## src/rtl/flash_pkg.sv

```systemverilog
// Shared definitions for the NOR flash command sequencer: FSM states,
// command bytes, unlock addresses and the command-sequence lookup table.
package flash_pkg;

  typedef enum logic [2:0] {
    IDLE     = 3'd0,
    W_SETUP  = 3'd1,
    W_STROBE = 3'd2,
    W_HOLD   = 3'd3,
    R_STROBE = 3'd4,
    R_EVAL   = 3'd5,
    ABORT_W  = 3'd6,
    FINISH   = 3'd7
  } state_t;

  localparam logic [15:0] CMD_AA = 16'h00AA;
  localparam logic [15:0] CMD_55 = 16'h0055;
  localparam logic [15:0] CMD_A0 = 16'h00A0;
  localparam logic [15:0] CMD_80 = 16'h0080;
  localparam logic [15:0] CMD_30 = 16'h0030;
  localparam logic [15:0] CMD_F0 = 16'h00F0;

  localparam logic [17:0] UNLOCK_ADDR1 = 18'h00555;
  localparam logic [17:0] UNLOCK_ADDR2 = 18'h002AA;
  localparam logic [17:0] RESET_ADDR   = 18'h00000;

  localparam logic [15:0] ERASED_WORD = 16'hFFFF;

  typedef struct packed {
    logic [17:0] addr;
    logic [15:0] data;
  } bus_word_t;

  // One bus write of the program (4 steps) or sector-erase (6 steps) sequence.
  function automatic bus_word_t cmd_entry(input logic        erase,
                                          input logic [2:0]  step,
                                          input logic [17:0] addr,
                                          input logic [15:0] data);
    bus_word_t w;
    w.addr = UNLOCK_ADDR1;
    w.data = CMD_AA;
    if (erase) begin
      case (step)
        3'd0:    begin w.addr = UNLOCK_ADDR1; w.data = CMD_AA; end
        3'd1:    begin w.addr = UNLOCK_ADDR2; w.data = CMD_55; end
        3'd2:    begin w.addr = UNLOCK_ADDR1; w.data = CMD_80; end
        3'd3:    begin w.addr = UNLOCK_ADDR1; w.data = CMD_AA; end
        3'd4:    begin w.addr = UNLOCK_ADDR2; w.data = CMD_55; end
        default: begin w.addr = addr;         w.data = CMD_30; end
      endcase
    end else begin
      case (step)
        3'd0:    begin w.addr = UNLOCK_ADDR1; w.data = CMD_AA; end
        3'd1:    begin w.addr = UNLOCK_ADDR2; w.data = CMD_55; end
        3'd2:    begin w.addr = UNLOCK_ADDR1; w.data = CMD_A0; end
        default: begin w.addr = addr;         w.data = data;   end
      endcase
    end
    return w;
  endfunction

  function automatic logic [2:0] last_step(input logic erase);
    return erase ? 3'd5 : 3'd3;
  endfunction

endpackage

```

## src/rtl/flash_bus_cycle.sv

```systemverilog
// Strobe timer for one flash bus cycle: holds WR_n or RD_n low for the
// configured number of clocks and flags the final low cycle.
module flash_bus_cycle #(
  parameter int WE_CYCLES = 2,
  parameter int RD_CYCLES = 3
) (
  input  logic clk,
  input  logic rst,
  input  logic start,
  input  logic is_read,
  output logic wr_strobe_n,
  output logic rd_strobe_n,
  output logic sample,
  output logic done
);

  localparam logic [3:0] WE_LAST = 4'(WE_CYCLES - 1);
  localparam logic [3:0] RD_LAST = 4'(RD_CYCLES - 1);

  logic       active;
  logic       reading;
  logic [3:0] cnt;

  assign done   = active && (cnt == 4'd0);
  assign sample = done && reading;

  // Strobes are flops so they cannot glitch low between bus cycles.
  always_ff @(posedge clk or posedge rst) begin
    if (rst) begin
      active      <= 1'b0;
      reading     <= 1'b0;
      cnt         <= 4'd0;
      wr_strobe_n <= 1'b1;
      rd_strobe_n <= 1'b1;
    end else if (start) begin
      active      <= 1'b1;
      reading     <= is_read;
      cnt         <= is_read ? RD_LAST : WE_LAST;
      wr_strobe_n <= is_read;
      rd_strobe_n <= !is_read;
    end else if (active) begin
      if (cnt == 4'd0) begin
        active      <= 1'b0;
        wr_strobe_n <= 1'b1;
        rd_strobe_n <= 1'b1;
      end else begin
        cnt <= cnt - 4'd1;
      end
    end
  end

endmodule

```

## src/rtl/flash_cmd_sequencer.sv

```systemverilog
// Issues NOR flash word-program / sector-erase command sequences, polls the
// toggle bit for completion, verifies the result and aborts on poll timeout.
module flash_cmd_sequencer
  import flash_pkg::*;
#(
  parameter int          WE_CYCLES  = 2,
  parameter int          RD_CYCLES  = 3,
  parameter logic [19:0] POLL_LIMIT = 20'hFFFFF
) (
  input  logic        CLK,
  input  logic        RESET,
  input  logic        REQ_VALID,
  output logic        REQ_READY,
  input  logic        REQ_ERASE,
  input  logic [17:0] REQ_ADDR,
  input  logic [15:0] REQ_DATA,
  output logic        BUSY,
  output logic        DONE,
  output logic        ERROR,
  output logic [17:0] FLASH_ADDR,
  output logic [15:0] FLASH_DQ_OUT,
  output logic        FLASH_DQ_OE,
  input  logic [15:0] FLASH_DQ_IN,
  output logic        FLASH_WR_n,
  output logic        FLASH_RD_n
);

  state_t      state;
  state_t      state_nx;
  logic [2:0]  step;
  logic [19:0] poll_cnt;
  logic        aborting;

  logic        erase_q;
  logic [17:0] addr_q;
  logic [15:0] data_q;
  logic [15:0] sample_last;
  logic        prev_toggle;

  logic        accept;
  logic        bus_start;
  logic        bus_read;
  logic        bus_sample;
  logic        bus_done;
  logic        poll_done;
  logic        poll_timeout;
  logic        verify_bad;

  flash_bus_cycle #(
    .WE_CYCLES (WE_CYCLES),
    .RD_CYCLES (RD_CYCLES)
  ) u_bus (
    .clk         (CLK),
    .rst         (RESET),
    .start       (bus_start),
    .is_read     (bus_read),
    .wr_strobe_n (FLASH_WR_n),
    .rd_strobe_n (FLASH_RD_n),
    .sample      (bus_sample),
    .done        (bus_done)
  );

  assign accept       = (state == IDLE) && REQ_VALID && REQ_READY;
  // Toggle-bit rule: the device is finished once DQ6 stops toggling.
  assign poll_done    = (poll_cnt > 20'd1) && (sample_last[6] == prev_toggle);
  assign poll_timeout = (poll_cnt >= POLL_LIMIT);
  assign verify_bad   = sample_last != (erase_q ? ERASED_WORD : data_q);

  always_comb begin
    state_nx  = state;
    bus_start = 1'b0;
    bus_read  = 1'b0;
    case (state)
      IDLE:     if (accept) state_nx = W_SETUP;
      W_SETUP,
      ABORT_W: begin
        bus_start = 1'b1;
        state_nx  = W_STROBE;
      end
      W_STROBE: if (bus_done) state_nx = W_HOLD;
      W_HOLD: begin
        if (aborting) begin
          state_nx = FINISH;
        end else if (step == last_step(erase_q)) begin
          bus_start = 1'b1;
          bus_read  = 1'b1;
          state_nx  = R_STROBE;
        end else begin
          state_nx = W_SETUP;
        end
      end
      R_STROBE: if (bus_done) state_nx = R_EVAL;
      R_EVAL: begin
        if (poll_done) begin
          state_nx = FINISH;
        end else if (poll_timeout) begin
          state_nx = ABORT_W;
        end else begin
          bus_start = 1'b1;
          bus_read  = 1'b1;
          state_nx  = R_STROBE;
        end
      end
      FINISH:   state_nx = IDLE;
      default:  state_nx = IDLE;
    endcase
  end

  always_ff @(posedge CLK or posedge RESET) begin
    if (RESET) begin
      state        <= IDLE;
      step         <= 3'd0;
      poll_cnt     <= 20'd0;
      aborting     <= 1'b0;
      FLASH_ADDR   <= 18'd0;
      FLASH_DQ_OUT <= 16'd0;
      FLASH_DQ_OE  <= 1'b0;
      BUSY         <= 1'b0;
      REQ_READY    <= 1'b1;
      DONE         <= 1'b0;
      ERROR        <= 1'b0;
    end else begin
      state     <= state_nx;
      BUSY      <= (state_nx != IDLE);
      REQ_READY <= (state_nx == IDLE);
      DONE      <= (state_nx == FINISH);
      ERROR     <= (state_nx == FINISH) && (aborting || verify_bad);

      if (bus_sample) poll_cnt <= poll_cnt + 20'd1;

      case (state)
        IDLE: begin
          if (accept) begin
            step     <= 3'd0;
            poll_cnt <= 20'd0;
            aborting <= 1'b0;
            {FLASH_ADDR, FLASH_DQ_OUT} <= cmd_entry(REQ_ERASE, 3'd0, REQ_ADDR, REQ_DATA);
            FLASH_DQ_OE <= 1'b1;
          end
        end
        W_HOLD: begin
          if (!aborting) begin
            if (step == last_step(erase_q)) begin
              FLASH_ADDR   <= addr_q;
              FLASH_DQ_OUT <= 16'd0;
              FLASH_DQ_OE  <= 1'b0;
            end else begin
              step <= step + 3'd1;
              {FLASH_ADDR, FLASH_DQ_OUT} <= cmd_entry(erase_q, step + 3'd1, addr_q, data_q);
            end
          end
        end
        R_EVAL: begin
          if (!poll_done && poll_timeout) begin
            aborting     <= 1'b1;
            FLASH_ADDR   <= RESET_ADDR;
            FLASH_DQ_OUT <= CMD_F0;
            FLASH_DQ_OE  <= 1'b1;
          end
        end
        default: ;
      endcase

      // Release the bus as the command completes.
      if (state_nx == FINISH) begin
        FLASH_ADDR   <= 18'd0;
        FLASH_DQ_OUT <= 16'd0;
        FLASH_DQ_OE  <= 1'b0;
      end
    end
  end

  always_ff @(posedge CLK) begin
    if (accept) begin
      erase_q <= REQ_ERASE;
      addr_q  <= REQ_ADDR;
      data_q  <= REQ_DATA;
    end
    if (bus_sample) begin
      sample_last <= FLASH_DQ_IN;
      prev_toggle <= sample_last[6];
    end
  end

endmodule

```

## config.mk

```make
export PLATFORM = ihp-sg13g2
export DESIGN_NAME = flash_cmd_sequencer
export DESIGN_NICKNAME = d
export VERILOG_FILES = /design/src/rtl/flash_pkg.sv /design/src/rtl/flash_bus_cycle.sv /design/src/rtl/flash_cmd_sequencer.sv
export SDC_FILE = /design/constraint.sdc
export NUM_CORES = 1
export LEC_CHECK = 0
export ABC_AREA = 1
export BUFFER_PORTS_ARGS = -buffer_cell sg13g2_buf_4
export CAP_MARGIN = 30
export CORE_MARGIN = 20
export CORE_UTILIZATION = 35
export CTS_CLUSTER_DIAMETER = 120
export DETAILED_ROUTE_END_ITERATION = 8
export HOLD_SLACK_MARGIN = 0.08
export PLACE_DENSITY = 0.62
export SLEW_MARGIN = 0
export SYNTH_ARGS = -nofsm -noshare
export SYNTH_HDL_FRONTEND = slang
export SYNTH_SLANG_ARGS = --single-unit
export TNS_END_PERCENT = 30
```

## constraint.sdc

```tcl
create_clock -name CLK -period 1.76 [get_ports CLK]
set_input_delay 0.352 -clock CLK [delete_from_list [all_inputs] [get_ports CLK]]
set_output_delay 0.352 -clock CLK [all_outputs]
set_load 0.02 [all_outputs]
```

==> summary.md <==
| Metric | Value |
|---|---|
| Clock-pin slew of the registers on the worst-case setup and hold paths | 0.02 ns |
| Final Max Tran Viols | 0 |
| Vias in the first global route | 5242 |
| IO Port Bufs | 94 |
| Initial core utilization | ~36% |
| Crit path cell chain | nand2_1 -> nor3_1 -> nand2_1 -> nand2_1 -> nor2_2 -> nor2b_2 -> inv_2 -> nor2_2 -> nand2_1 -> nand2_1 |
| RR Startpoint | poll_cnt[0]$_DFF_PP0_ |
| Worst min-delay path category | input port to register |
| Unrepaired setup endpoints after global routing | false |
| Final GP Congestion | slightly above 0.5 |
| Commonest non-fill, non-tap cell in the layout | dfrbpq_1 |
| Placeable Area | just over 0.03 mm2 |
| Startpoint Class | register |
| Die Ht | around 220 um |
| Antenna cells | 0 |
| Post-CTS sizing | 0 |
| DR WL/cell | about 25 um |
| Power Dens Cells | about 840 mW/mm2 |
| Crit-path leading delay family | simple AND/OR/NAND/NOR gates |
| I/O pins | 95 |
| CP Data Arrival Time | around 1.7 ns |
| Worst-path maximum fanout | 8 |
| GR peak layer | Metal2 |
| Grt ovf | 0 |
| CP endpoint | FLASH_ADDR[8]$_DFFE_PP0P_ |
| Yosys cell types | 30 |
| DRT antenna net count | 0 |
| Period utilisation layout | 81.77% |
| R2R Setup Slk | roughly 0.32 ns |
| Fin worst setup slack | about 0.32 ns |
| Synthesized flop and latch total | approximately 130 |
| F_max | around 0.7 GHz |
| Register area share after synthesis | between 50 and 60% |
| Gr usage total | about 6.5% |
| Tap cells | 0 |
| Initial antenna violation count | 0 |
| First-pass GRT wire length | roughly 35000 um |
| Tot Pwr | 12.12 mW |
| Clock sink count | roughly 130 |
| Synth-to-layout area growth | 30.39% |
| Setup_tns | 0 ns |
| Slew @ Worst Pin | ~0.34 ns |
| Max clock buf depth | 3 |
| Metal4 Track Usage GR | 0% |
| Final hold slack | 0.1600 ns |
| Failing checks | max-fanout violations |
| FF-to-FF path depth | 10 |
| Detailed Route WL | 22510 um |
| DR vias | between 4000 and 5000 |
| Layout cell share with drive strength beyond 1 | between 10% and 20% |
| Metal3 Resource Use GR | between 10% and 20% |
| Synthesized area per cell | 16.19 um2 |
| Slew headroom | between 80% and 90% |
| Root Buffer | buf_8 |
| Mapped Area | about 0.011 mm2 |
| Crit path buffers/inverters | 1 |
| CP Depth | 10 |
| DR iter-0 viols | ~190 |
| DRC violations left | 0 |
| Worst path required time | ~2.0 ns |
| RR Endpoint | FLASH_ADDR[8]$_DFFE_PP0P_ |
| FP Rows | 46 |
| Final Skew | 0.006305 ns |
| Pins over their fanout limit | 1 |
| Clk Latency, worst-skew pair | 0.37 ns |
| Pre-antenna DRT Iters | 4 |
| Postcts setup bufs | 0 |
| H-tree depth | 5 |
| Final min period | 1.439 ns |
| Pre-CTS setup slack | 0.1821 ns |
| Largest net degree at the start of global routing | 17 |
| TritonCTS clock tree | built |
| Warnings, synthesis | 1 |
| CP Launch Point | poll_cnt[0]$_DFF_PP0_ |
| Die width | around 220 um |
| Overall die area | 0.04752 mm2 |
| Finish-stage setup viols | 0 |
| # hold bufs at CTS | 0 |
| Synthesized instance count | 685 |
| CTS buffer count | slightly below 50 |
| VDD IR max | around 0.011 V |
| DR vias/cell | ~5.4 |
| Metal2 Use GR | between 10% and 20% |
| CP max stage delay | ~0.2 ns |
| Cell mode on critical path | nand2_1 |
| Leak | roughly 1100 nW |
| Status | finished with violations |
| CP endpoint kind | register |
| Most frequent cells in the layout | dfrbpq_1 (126), nand2_1 (96), buf_4 (94) |
| Slowest CP cell | dfrbpq_1 |
| Critical path class | register to register |
| Fin. Hold Viols | 0 |
| Post-detail-place hpwl | roughly 17000 um |
| Layout Nets | between 900 and 1000 |
| Final core utilization | between 40% and 50% |
| Max Cap Viol | 0 |
| Ys flop type | dfrbpq_1 |
==> Yosys cell counts, types with 2 or more instances <==
master / n / area share (%)
nand2b_1: 7 / 0.57
buf_1: 15 / 0.98
xor2_1: 6 / 0.79
nor2b_1: 13 / 1.1
a21o_1: 2 / 0.23
a21oi_1: 48 / 3.9
mux2_1: 34 / 5.6
nand3_1: 38 / 3.1
o21ai_1: 68 / 5.6
nand2_1: 96 / 6.3
a22oi_1: 3 / 0.29
inv_1: 75 / 3.7
inv_2: 4 / 0.26
nor4_1: 2 / 0.20
nand2_2: 4 / 0.39
nor3_1: 17 / 1.4
nand3b_1: 2 / 0.23
and2_1: 2 / 0.16
nor2_2: 11 / 1.1
nor2b_2: 4 / 0.46
nand4_1: 7 / 0.69
buf_2: 11 / 0.90
dfrbpq_1: 126 / 56
xnor2_1: 6 / 0.79
nor2_1: 79 / 5.2
==> flip-flops by register name, indices dropped and copies added (netlist names), 3 cells and up <==
name          flops
data_q           16
poll_cnt         20
step              3
state             3
u_bus.cnt         4
addr_q           18
FLASH_DQ_OUT     16
FLASH_ADDR       18
sample_last      16
==> area by class of cell <==
cell class              count  area, um2
fillers                  1824      16420
flip-flops and latches    126       6173
multi-input cells         453       4262
repair buffers            138       1691
clock buffers              49       1504
inverters                  79      439.1
tie cells                  52      377.4
clock inverters             2      10.89
==> metrics by stage <==
stage	cell area [um2]	std cells
after detailed placement	12940	848
after floorplan	11460	736
after CTS	14460	899
after global placement	12940	848
after global routing	14460	899
final	14460	899
==> per-layer routing <==
layer	vias to the layer above	wire length (um)
Metal1	2722	-
Metal2	2079	11850
Metal3	36	10400
Metal4	0	256
Metal5	-	0
==> cells by family (layout without fill, tap and decap cells) <==
logic type	Yosys count	count (layout)	synth area share [%]
other	1	52	0.06546
xor gates and xnor gates	12	12	1.571
AOI/OAI and AO/OA	122	122	10.14
DFF	126	126	55.67
and+or+nand+nor	285	285	21.16
muxes	34	34	5.564
buffers and inverters	105	268	5.826
==> worst min-delay path by stage <==
stage | startpoint | endpoint | slack (ns) | cells after the start
after global placement | addr_q[11]$_DFFE_PP_ | FLASH_ADDR[11]$_DFFE_PP0P_ | 0.28 | 2
after floorplan | u_bus.rd_strobe_n$_DFFE_PP1P_ | u_bus.rd_strobe_n$_DFFE_PP1P_ | 0.27 | 2
after detailed placement | addr_q[12]$_DFFE_PP_ | FLASH_ADDR[12]$_DFFE_PP0P_ | 0.29 | 2
after global routing | REQ_ADDR[0] | addr_q[0]$_DFFE_PP_ | 0.14 | 2
final | REQ_ADDR[3] | addr_q[3]$_DFFE_PP_ | 0.16 | 3
after CTS | REQ_ADDR[3] | addr_q[3]$_DFFE_PP_ | 0.14 | 3
==> report_power, final <==
group / total (mW) / switching [mW] / internal, mW
clock network: 3.77 / 1.08 / 2.69
registers: 5.73 / 0.451 / 5.27
logic: 2.62 / 1.43 / 1.19
total: 12.1 / 2.96 / 9.16
==> worst register-to-register path, stage delays in order, from the launching register on <==
cell and delay [ns]:
dfrbpq_1 0.20, nand2_1 0.12, nor3_1 0.18, nand2_1 0.13, nand2_1 0.06, nor2_2 0.06
nor2b_2 0.18, inv_2 0.09, nor2_2 0.15, nand2_1 0.08, nand2_1 0.04
No activity file was read; power rests on OpenSTA's default activity.
